--- src/rtl/seq_comparator_if.sv ---
// Handshake and operand/result bundle for the serial magnitude comparator.
// The master drives requests; the slave (the comparator) returns status and flags.
interface seq_comparator_if #(
    parameter int WIDTH = 8
);
    logic             start;
    logic             signed_mode;
    logic [WIDTH-1:0] a;
    logic [WIDTH-1:0] b;
    logic             busy;
    logic             done;
    logic             greater;
    logic             lesser;
    logic             equal;

    modport master (
        output start, signed_mode, a, b,
        input  busy, done, greater, lesser, equal
    );

    modport slave (
        input  start, signed_mode, a, b,
        output busy, done, greater, lesser, equal
    );
endinterface

--- src/rtl/seq_comparator.sv ---
// Multi-cycle MSB-first magnitude comparator, DIGIT bits per cycle, with an
// optional two's-complement mode folded onto the unsigned datapath.
module seq_comparator #(
    parameter int WIDTH = 8,
    parameter int DIGIT = 2
) (
    input  logic              clk,
    input  logic              rst,
    seq_comparator_if.slave   cmp
);
    localparam int N  = WIDTH / DIGIT;
    localparam int CW = (N > 1) ? $clog2(N) : 1;

    typedef enum logic [1:0] {
        IDLE = 2'd0,
        BUSY = 2'd1,
        DONE = 2'd2
    } state_t;

    state_t           state_q, state_d;
    logic [WIDTH-1:0] opA_q, opA_d;
    logic [WIDTH-1:0] opB_q, opB_d;
    logic [CW-1:0]    count_q, count_d;
    logic             decided_q, decided_d;
    logic             gt_q, gt_d;
    logic             busy_q, busy_d;
    logic             done_q, done_d;
    logic             greater_q, greater_d;
    logic             lesser_q, lesser_d;
    logic             equal_q, equal_d;

    logic [DIGIT-1:0] digitA, digitB;
    logic [WIDTH-1:0] msbMask;

    assign digitA  = opA_q[WIDTH-1 -: DIGIT];
    assign digitB  = opB_q[WIDTH-1 -: DIGIT];
    // Flipping both sign bits maps two's complement onto offset binary, so the
    // unsigned digit compare orders signed operands correctly.
    assign msbMask = {cmp.signed_mode, {(WIDTH-1){1'b0}}};

    always_ff @(posedge clk or posedge rst) begin
        if (rst) begin
            state_q   <= IDLE;
            opA_q     <= '0;
            opB_q     <= '0;
            count_q   <= '0;
            decided_q <= 1'b0;
            gt_q      <= 1'b0;
            busy_q    <= 1'b0;
            done_q    <= 1'b0;
            greater_q <= 1'b0;
            lesser_q  <= 1'b0;
            equal_q   <= 1'b0;
        end else begin
            state_q   <= state_d;
            opA_q     <= opA_d;
            opB_q     <= opB_d;
            count_q   <= count_d;
            decided_q <= decided_d;
            gt_q      <= gt_d;
            busy_q    <= busy_d;
            done_q    <= done_d;
            greater_q <= greater_d;
            lesser_q  <= lesser_d;
            equal_q   <= equal_d;
        end
    end

    // Status outputs trail the state by one edge so busy/done/flags stay registered.
    always_comb begin
        state_d   = state_q;
        opA_d     = opA_q;
        opB_d     = opB_q;
        count_d   = count_q;
        decided_d = decided_q;
        gt_d      = gt_q;
        busy_d    = (state_q == BUSY);
        done_d    = (state_q == DONE);
        greater_d = greater_q;
        lesser_d  = lesser_q;
        equal_d   = equal_q;

        case (state_q)
            BUSY: begin
                if (!decided_q && (digitA != digitB)) begin
                    decided_d = 1'b1;
                    gt_d      = (digitA > digitB);
                end
                opA_d   = opA_q << DIGIT;
                opB_d   = opB_q << DIGIT;
                count_d = count_q + CW'(1);
                if (count_q == CW'(N - 1)) begin
                    state_d = DONE;
                end
            end
            IDLE, DONE: begin
                if (state_q == DONE) begin
                    greater_d = decided_q & gt_q;
                    lesser_d  = decided_q & ~gt_q;
                    equal_d   = ~decided_q;
                end
                if (cmp.start) begin
                    state_d   = BUSY;
                    opA_d     = cmp.a ^ msbMask;
                    opB_d     = cmp.b ^ msbMask;
                    count_d   = '0;
                    decided_d = 1'b0;
                    gt_d      = 1'b0;
                end else begin
                    state_d = IDLE;
                end
            end
            default: begin
                state_d = IDLE;
            end
        endcase
    end

    assign cmp.busy    = busy_q;
    assign cmp.done    = done_q;
    assign cmp.greater = greater_q;
    assign cmp.lesser  = lesser_q;
    assign cmp.equal   = equal_q;
endmodule

--- src/flat_wrapper.sv ---
// flat-port wrapper written by rule: the top's interface ports become plain ports
module seq_comparator_flat 
#(
    parameter int WIDTH = 8,
    parameter int DIGIT = 2
)
  (clk, rst, cmp_start, cmp_signed_mode, cmp_a, cmp_b, cmp_busy, cmp_done, cmp_greater, cmp_lesser, cmp_equal);
  seq_comparator_if #(.WIDTH(WIDTH)) cmp_i ();
  input  logic clk;
  input  logic rst;
  input wire logic [$bits(cmp_i.start)-1:0] cmp_start;
  input wire logic [$bits(cmp_i.signed_mode)-1:0] cmp_signed_mode;
  input wire logic [$bits(cmp_i.a)-1:0] cmp_a;
  input wire logic [$bits(cmp_i.b)-1:0] cmp_b;
  output wire logic [$bits(cmp_i.busy)-1:0] cmp_busy;
  output wire logic [$bits(cmp_i.done)-1:0] cmp_done;
  output wire logic [$bits(cmp_i.greater)-1:0] cmp_greater;
  output wire logic [$bits(cmp_i.lesser)-1:0] cmp_lesser;
  output wire logic [$bits(cmp_i.equal)-1:0] cmp_equal;
  assign cmp_i.start = cmp_start;
  assign cmp_i.signed_mode = cmp_signed_mode;
  assign cmp_i.a = cmp_a;
  assign cmp_i.b = cmp_b;
  assign cmp_busy = cmp_i.busy;
  assign cmp_done = cmp_i.done;
  assign cmp_greater = cmp_i.greater;
  assign cmp_lesser = cmp_i.lesser;
  assign cmp_equal = cmp_i.equal;
  seq_comparator #(.WIDTH(WIDTH), .DIGIT(DIGIT)) u_core (.clk(clk), .rst(rst), .cmp(cmp_i));
endmodule
--- config.mk ---
export PLATFORM = asap7
export DESIGN_NAME = seq_comparator_flat
export DESIGN_NICKNAME = d
export VERILOG_FILES = /design/src/rtl/seq_comparator_if.sv /design/src/rtl/seq_comparator.sv /design/src/flat_wrapper.sv
export SDC_FILE = /design/constraint.sdc
export NUM_CORES = 1
export LEC_CHECK = 0
export BUFFER_PORTS_ARGS = -buffer_cell BUFx2_ASAP7_75t_R
export CAP_MARGIN = 20
export CORE_ASPECT_RATIO = 0.6
export CORE_MARGIN = 1
export CORE_UTILIZATION = 40
export CORNER = BC
export CTS_CLUSTER_DIAMETER = 5
export CTS_CLUSTER_SIZE = 40
export DETAILED_ROUTE_END_ITERATION = 12
export PLACE_DENSITY_LB_ADDON = 0.1
export SLEW_MARGIN = 20
export SYNTH_ARGS = -nofsm -noshare
export SYNTH_HDL_FRONTEND = slang
export SYNTH_SLANG_ARGS = --single-unit
--- constraint.sdc ---
# times in ps, capacitances in fF
create_clock -name clk -period 210 [get_ports clk]
set_input_delay 21 -clock clk [delete_from_list [all_inputs] [get_ports clk]]
set_output_delay 21 -clock clk [all_outputs]
set_load 1 [all_outputs]
Word level (Yosys, flattened, before mapping)
Index checks and enable logic that the tools add are counted.
{"block": "word_totals", "inputBits": 20, "register_bits": 27}
{"block": "classes", "add_sub_neg": 1, "bitwise": 6, "n_reduce_logical": 8, "eq_ne": 7, "order_cmp": 1, "muxes": 14}
{"cell": "$pmux 8 s2", "count": 2}
{"cell": "$mux 8", "count": 2}
{"cell": "$xor 8x8->8", "count": 2}
{"cell": "$pmux 2 s2", "count": 2}
{"cell": "$ne 2x2->1 const B", "count": 3}
{"cell": "$eq 2x2->1 const B", "count": 2}
{"cell": "$mux 1", "count": 4}
{"cell": "$mux 2", "count": 2}
{"cell": "$pmux 1 s2", "count": 2}
{"cell": "$reduce_and 2->1", "count": 2}
{"cell": "$reduce_and 3->1", "count": 1}
{"cell": "$add 2x1->2 const B", "count": 1}
{"cell": "$and 1x1->1", "count": 2}
{"cell": "$eq 2x1->1 const B", "count": 1}
{"cell": "$gt 2x2->1", "count": 1}
{"cell": "$logic_not 2->1", "count": 1}
{"cell": "$ne 2x2->1", "count": 1}
{"cell": "$not 1->1", "count": 2}
{"cell": "$reduce_bool 2->1", "count": 1}
{"cell": "$reduce_or 2->1", "count": 1}
{"cell": "$logic_and 1x1->1", "count": 1}
{"cell": "$logic_not 1->1", "count": 1}

Longest topological paths before layout
Gate-level depths: netlist of run 1.
{"block": "depth", "depth_word": 4, "mapped_depth": 6, "mapped_depth_nobuf": 5}

Worst setup path before layout of run 1
No wires, ideal clock.
{"block": "synth_path", "path_type": "reg-to-reg", "startpoint": "reg u_core.state_q[0]", "endpoint": "reg u_core.opA_q[2]", "arrival_ps": 142.7, "setup_ps": 15.1, "stages_incl_launch_ff": 7, "synth_period_minus_slack_ps": 157.8, "slack_ps": 52.2, "path_cell_list": "DFFASRHQNx1 BUFx6f AND2x4 AO21x1 BUFx6f OA211x2 AOI21x1"}
{"block": "synth_between", "elab_chain_cells": 4, "elab_cells_between_ends": 8}
{"element": "start, declared", "line_no": "seq_comparator.sv:20", "source": "state_t state_q, state_d;"}
{"element": "start signal, assigned", "line_no": "seq_comparator.sv:55", "source": "state_q <= state_d;"}
{"element": "$eq 2x2->1 or $logic_not 2->1 (tied branches)", "line_no": "seq_comparator.sv:83", "source": "case (state_q)"}
{"element": "$reduce_or 2->1", "line_no": "seq_comparator.sv:83"}
{"element": "$ne 2x2->1 (no line) or $reduce_bool 2->1 (tied branches)"}
{"element": "$reduce_and 2->1 (no line)"}
{"element": "end signal, assigned", "line_no": "seq_comparator.sv:56", "source": "opA_q <= opA_d;"}
{"element": "end, declared", "line_no": "seq_comparator.sv:21", "source": "logic [WIDTH-1:0] opA_q, opA_d;"}
Several ways; a longest one is shown, not always the timed one.
A chain may end at the register's enable or synchronous reset.

Worst setup path after layout of run 1
{"block": "layout_path", "startpoint": "reg u_core.state_q[0]", "endpoint": "reg u_core.opB_q[2]"}
{"block": "layout_between", "elab_chain_cells": 4, "elab_cells_between_ends": 8}
{"element": "$eq 2x2->1 or $logic_not 2->1 (tied branches)", "line_no": "seq_comparator.sv:83"}
{"element": "$reduce_or 2->1", "line_no": "seq_comparator.sv:83"}
{"element": "$ne 2x2->1 (no line) or $reduce_bool 2->1 (tied branches)"}
{"element": "$reduce_and 2->1 (no line)"}
{"element": "end signal, assigned", "line_no": "seq_comparator.sv:57", "source": "opB_q <= opB_d;"}
{"element": "end, declared", "line_no": "seq_comparator.sv:22", "source": "logic [WIDTH-1:0] opB_q, opB_d;"}
Several ways; a longest one is shown, not always the timed one.

==> key figures, run 1 <==
Outcome
  • Status: complete, no violations

Setup path
  • CP peak stage delay: 66 ps
  • CP required: 235 ps
  • Worst-path fanout max: 11
  • Setup crit start: u_core.state_q[0]
  • Slowest-stage cell, CP: DFFASRHQNx1
  • Cell count along the critical path: 4
  • WS Path Type: flip-flop to flip-flop
  • Critical Path AT: 210 ps
  • Worst r2r dst: u_core.opB_q[2]
  • Critical Path Start Type: flip-flop
  • Buffers and inverters on the worst path: 0
  • Critical path, cell by cell: AND2x4 > AO21x1 > OA211x2 > AOI21x1
  • RR Startpoint: u_core.state_q[0]
  • Cell family with most CP delay: compound AO/OA/AOI/OAI gates
  • Worst Reg-to-Reg Cells: 4
  • Critical path capture point type: flip-flop
  • Setup crit end: u_core.opB_q[2]
  • Register-to-register setup slack: 25 ps

STA
  • Post-layout min period: 185 ps
  • Final WS setup: 24.6 ps
  • Worst-Margin Slew: 89.8 ps
  • Normalized max-slew margin: 71.9%
  • Final setup viols: 0
  • RSZ-0062 raised after global routing: false
  • Max Freq: between 5000 and 6000 MHz
  • Final Cycle Share: around nine tenths
  • Final Max Tran Viols: 0
  • Setup TNS: 0 ps
  • Worst Skew: between 4 and 5 ps
  • Hold Fails Final Rpt: 0
  • Worst hold margin: 2.80 ps

Placed design
  • DP HPWL: 251 um
  • Placed cells: 206
  • Worst slack, placed: 29.0 ps
  • IO Port Bufs: 24
  • Final GP Congestion: 0.535
  • Placement Cell Area: 22.7 um^2

Clock network
  • Hold-fix buffers, CTS: 5
  • H-tree levels: 1
  • Root buffer cell: BUFx2
  • Setup bufs post-CTS: 0
  • Post-CTS sizing: 0
  • CTS max path bufs: 2
  • CTS tree: built
  • CTS buffer count: 3
  • CTS sink cnt: 27
  • Register clock-pin slew on the reported worst setup and hold paths: 31 ps
  • Worst-skew pair later-pin latency: 38 ps

Drt
  • Wl on M2: 151 um
  • Final wirelength: 332 um
  • M4 WL post-DR: between 30 and 40 um
  • Post-DR wirelength/cell: around 1.5 um
  • Vias: 1280
  • Drt initial violations: 20
  • Antenna-violating nets left: 0
  • Routed wl M3: roughly 140 um
  • Detailed-route DRC error count: 0
  • Max Used Layer: M5
  • Detailed Routing Iterations Pass 1: 3
  • Drt via density: 5.95

Logic synthesis
  • Seq/Total Area, Yosys: 53.7%
  • Ranking of synthesized cells by area: DFFASRHQNx1, OA211x2, NAND2x1
  • Netlist cell types: 24
  • Warnings from Yosys: 1
  • Avg Inst Size Synth: 0.158 um^2
  • Yosys reg bits: 27
  • Cell Area, Synth: 19.1 um^2
  • Synth Instances: 121
  • Cell type with the largest total area after synthesis: DFFASRHQNx1
  • Yosys top cell area share: 53.7%

Final layout
  • Final cell count without fillers: 215
  • Sequential cell area: approximately 10 um^2
  • Commonest cells after routing, fill and taps aside: BUFx2, DFFASRHQNx1, TIEHIx1, INVx1, NAND2x1
  • Leading cell type in the layout, fill and taps excluded: BUFx2
  • Synth-to-layout area growth: 22.6%
  • Layout cell share with drive strength beyond 1: 33.3%
  • Post-layout nets: 198
  • Ant diodes: 0
  • Final instance area: 23.4 um^2
  • Multi-input logic area: about 7.4 um^2
  • FILL cells: 235

Floorplan
  • Core area: 45.4 um^2
  • Initial core utilization: 42.0%
  • Die area: 80.2 um^2
  • Site Rows: 19
  • Chip height: between 7 and 8 um
  • IO Pins: 25
  • Die X: 10.9 um

Global routing
  • Grt ovf: 0
  • Tot GR Track Use: approximately 5.6%
  • Largest net degree at the start of global routing: 23
  • Global-route wire length before repair: 563 um
  • Vias in the first global route: about 1200

Min path
  • HP Class: input pin to flip-flop

Pwr
  • Cell internal pwr: between 0.5 and 0.6 mW
  • VDD IR-drop max: 10200 uV
  • Part of the power in registers: 42.7%
  • Static leakage: 9.83 nW
  • Sw Share: between 30 and 40%
  • Clock share of power: 8.6%
  • Power Density: ~41000 nW/um^2
  • Sw power: around 0.37 mW
  • Combinational power share: 48.7%

Run
  • Max Cap Violations: 0
per-stage QoR:
step,util (%),power (mW)
5_1_grt,51.4,0.998
3_5_place_dp,50.0,0.882
2_1_floorplan,-,0.841
3_3_place_gp,50.0,0.881
6_report,51.4,0.958
4_1_cts,51.4,0.963
cells by family (layout without fill, tap and decap cells):
family,count (synthesis),in the layout,synth area share [%]
other cells,1,27,0.229
flops,27,27,53.7
simple gates,24,24,11.7
xor+xnor,4,4,3.36
buf+inv,24,54,7.19
compound gates,41,41,23.9
area by class of cell:
type                            count  share of cell area (%)
Tie cell                           27                    5.05
Clock buffer                        4                    1.25
Tap cell                           38                    4.74
Sequential cell                    27                    43.8
Multi-Input combinational cell     69                    31.8
Inverter                           19                    3.62
Timing Repair Buffer               31                    9.79
layer usage:
| metal | track usage, % | up-vias |
|---|---|---|
| M1 | - | 492 |
| M2 | 13.2 | 707 |
| M3 | 10.0 | 63 |
| M4 | 2.67 | 18 |
| M5 | 1.82 | 0 |
| M6 | 0 | 0 |
| M7 | 0 | - |
how the worst min path moves through the flow:
| stage | endpoint | cells after the start | slack, ps | startpoint |
|---|---|---|---|---|
| after floorplan | u_core.opA_q[0] | 1 | 26 | cmp_start |
| after global placement | u_core.cmp.greater | 1 | 38 | u_core.cmp.greater |
| after detailed placement | u_core.opB_q[0] | 2 | 38 | cmp_b[0] |
| after CTS | u_core.opA_q[1] | 2 | 2 | cmp_start |
| after global routing | u_core.opA_q[1] | 2 | 1 | cmp_start |
| final | u_core.opA_q[0] | 2 | 3 | cmp_start |
power by group through the flow:
stage | registers, mW | logic (mW) | clock network, mW
floorplan | 0.399 | 0.442 | 0
global placement | 0.415 | 0.466 | 0
detailed placement | 0.416 | 0.466 | 0
CTS | 0.410 | 0.469 | 0.0847
global route | 0.417 | 0.492 | 0.0893
finish | 0.409 | 0.466 | 0.0826
state kept, by name, indices dropped and copies added (netlist names):
name                cells
u_core.decided_q        1
u_core.state_q          2
u_core.cmp.lesser       1
u_core.opA_q            8
u_core.cmp.greater      1
u_core.cmp.equal        1
u_core.cmp.busy         1
u_core.opB_q            8
u_core.gt_q             1
u_core.count_q          2
u_core.cmp.done         1
cells in the mapped netlist, drive strengths merged:
cell type	number
AND2	3
AND3	2
AO21	9
AO32	4
AOI21	9
BUF	5
DFFASRHQN	27
INV	19
NAND2	13
NOR3	1
OA21	2
OA211	12
OA22	1
OAI21	3
OAI22	1
OR2	1
OR3	4
TIEHI	1
XNOR2	2
XOR2	2
No activity file was read; power rests on OpenSTA's default activity.
==> run 2: changes to the inputs <==
--- a/config.mk
+++ b/config.mk
@@ -8,13 +8,13 @@
 export BUFFER_PORTS_ARGS = -buffer_cell BUFx2_ASAP7_75t_R
 export CAP_MARGIN = 20
 export CORE_ASPECT_RATIO = 0.6
-export CORE_MARGIN = 1
+export CORE_MARGIN = 0.5
 export CORE_UTILIZATION = 40
 export CORNER = BC
-export CTS_CLUSTER_DIAMETER = 5
+export CTS_CLUSTER_DIAMETER = 50
 export CTS_CLUSTER_SIZE = 40
 export DETAILED_ROUTE_END_ITERATION = 12
-export PLACE_DENSITY_LB_ADDON = 0.1
+export PLACE_DENSITY = 0.71
 export SLEW_MARGIN = 20
 export SYNTH_ARGS = -nofsm -noshare
 export SYNTH_HDL_FRONTEND = slang
==> run 2 against run 1 <==
Utilization unchanged. Global-route usage is 0.85 points higher. Wire length shrank 6.0%. Clock-buffer cell count stayed put. Largest cell class unchanged.
==> key figures, run 2 (synthesized netlist as in run 1, its figures left out) <==
Outcome
  • Status: complete, no violations

Clock network
  • Root buffer cell: BUFx2
  • CTS max path bufs: 2
  • Register clock-pin slew on the reported worst setup and hold paths: 32 ps
  • CTS buffer count: 3
  • H-tree levels: 1
  • CTS tree: built
  • Worst-skew pair later-pin latency: ~36 ps
  • CTS sink cnt: 27
  • Post-CTS sizing: 0

Final layout
  • Synth-to-layout area growth: 22.6%
  • Largest registers: u_core.opA_q: 8 flops, u_core.opB_q: 8 flops
  • Layout cell share with drive strength beyond 1: 33.3%
  • Ant diodes: 0
  • Post-layout nets: 198
  • Final core utilization: 51.4%
  • Commonest cells after routing, fill and taps aside: BUFx2, DFFASRHQNx1, TIEHIx1, INVx1, NAND2x1
  • Final cell count without fillers: ~220
  • Leading cell type in the layout, fill and taps excluded: BUFx2
  • FILL cells: ~240

Drt
  • Detailed-route DRC error count: 0
  • Vias: 1260
  • Antenna-violating nets left: 0
  • Post-DR wirelength/cell: 1.45 um
  • Final wirelength: 312 um
  • Drt initial violations: between 40 and 50
  • Detailed Routing Iterations Pass 1: 2
  • Drt via density: 5.86

STA
  • RSZ-0062 raised after global routing: false
  • Post-layout min period: 187 ps
  • Final Max Tran Viols: 0
  • Hold Fails Final Rpt: 0
  • Max Freq: around 5400 MHz
  • Worst-Margin Slew: 77.6 ps
  • Setup TNS: 0 ps
  • Final Cycle Share: 88.9%
  • Normalized max-slew margin: 75.8%
  • Worst hold margin: 2.70 ps
  • Final setup viols: 0
  • Worst Skew: 2.75 ps

Pwr
  • Static leakage: slightly below 10 nW
  • Combinational power share: about 49%
  • Part of the power in registers: 43.0%
  • VDD IR-drop max: 8710 uV
  • Sw Share: 38.4%
  • Clock share of power: under 10%
  • Cell internal pwr: 0.589 mW
  • Sw power: 0.367 mW
  • Power Density: ~41000 nW/um^2

Global routing
  • Global-route wire length before repair: 524 um
  • Tot GR Track Use: 6.49%
  • Vias in the first global route: about 1200
  • Grt M3 use: 12.5%
  • Global-route M2 utilization: 15.6%
  • Largest net degree at the start of global routing: 23
  • Grt ovf: 0
  • M4 Usage GRT: 2.60%
  • Gr busiest metal: M2

Floorplan
  • Core area: 45.4 um^2
  • IO Pins: 25
  • Die X: a little under 10 um
  • Initial core utilization: 42.0%
  • Chip height: 6.35 um
  • Die area: 62.9 um^2
  • Site Rows: 19

Setup path
  • Critical Path AT: 210 ps
  • Critical Path Start Type: flip-flop
  • Critical path capture point type: flip-flop
  • Worst-path fanout max: 11
  • CP required: approximately 230 ps
  • WS Path Type: flip-flop to flip-flop

Placed design
  • Placed cells: 206
  • DP HPWL: 244 um
  • Final GP Congestion: between 0.5 and 0.6
  • IO Port Bufs: 24

Min path
  • HP Class: input pin to flip-flop

Run
  • Max Cap Violations: 0
## run 2: cell counts in the layout (fill, tap and decap cells not counted)
Identical to the previous run, type by type.
## run 2: layout make-up
class	instances	area, um^2	share of cell area (%)
Sequential cell	27	10.2	43.8
Multi-Input combinational cell	69	7.42	31.8
Timing Repair Buffer	31	2.29	9.79
Tie cell	27	1.18	5.05
Tap cell	38	1.11	4.74
Inverter	19	0.846	3.62
Clock buffer	4	0.292	1.25
## run 2: power groups by stage
stage               sequential (mW)  combinational, mW  clock (mW)
finish                        0.411              0.464      0.0813
global route                  0.417              0.487      0.0878
CTS                           0.410              0.465      0.0835
detailed placement            0.417              0.463           0
global placement              0.415              0.458           0
floorplan                     0.399              0.442           0
## run 2: path summary, 6_finish.rpt
path,start,endpoint,slack (ps),cells after the start
setup reg to reg,u_core.state_q[0],u_core.opB_q[3],23,4
hold reg to reg,u_core.cmp.greater,u_core.cmp.greater,39,1
setup / recovery,u_core.state_q[0],u_core.opB_q[3],23,4
hold / removal,cmp_start,u_core.opA_q[0],3,2
max in group asynchronous,rst,u_core.opA_q[4],147,4
min in group asynchronous,rst,u_core.opA_q[0],7,3
## run 2: timing repair
action | CTS | global route
hold endpoints to repair | 16 | 0
endpoints found under the setup margin | 0 | 0
hold buffers | 5 | 0
setup buffers | 0 | 0
## run 2: critical path, stage by stage, from the launching register on
cell and delay [ps]:
DFFASRHQNx1 67, AND2x4 26, AO21x1 31, OA211x2 38, AOI21x1 9
## run 2: per-stage QoR
step	setup slack, ps	total power, mW	cell area (um^2)
6_report	23.3	0.957	23.4
5_1_grt	19.5	0.991	23.4
4_1_cts	25.7	0.959	23.4
3_5_place_dp	31.3	0.880	22.7
3_3_place_gp	34.1	0.873	22.7
2_1_floorplan	52.2	0.841	20.2
## run 2: layer usage
layer	vias to the layer above	wire length, um
M2	692	123
M5	0	6
M7	-	0
M3	58	158
M6	0	0
M4	18	24
M1	492	-
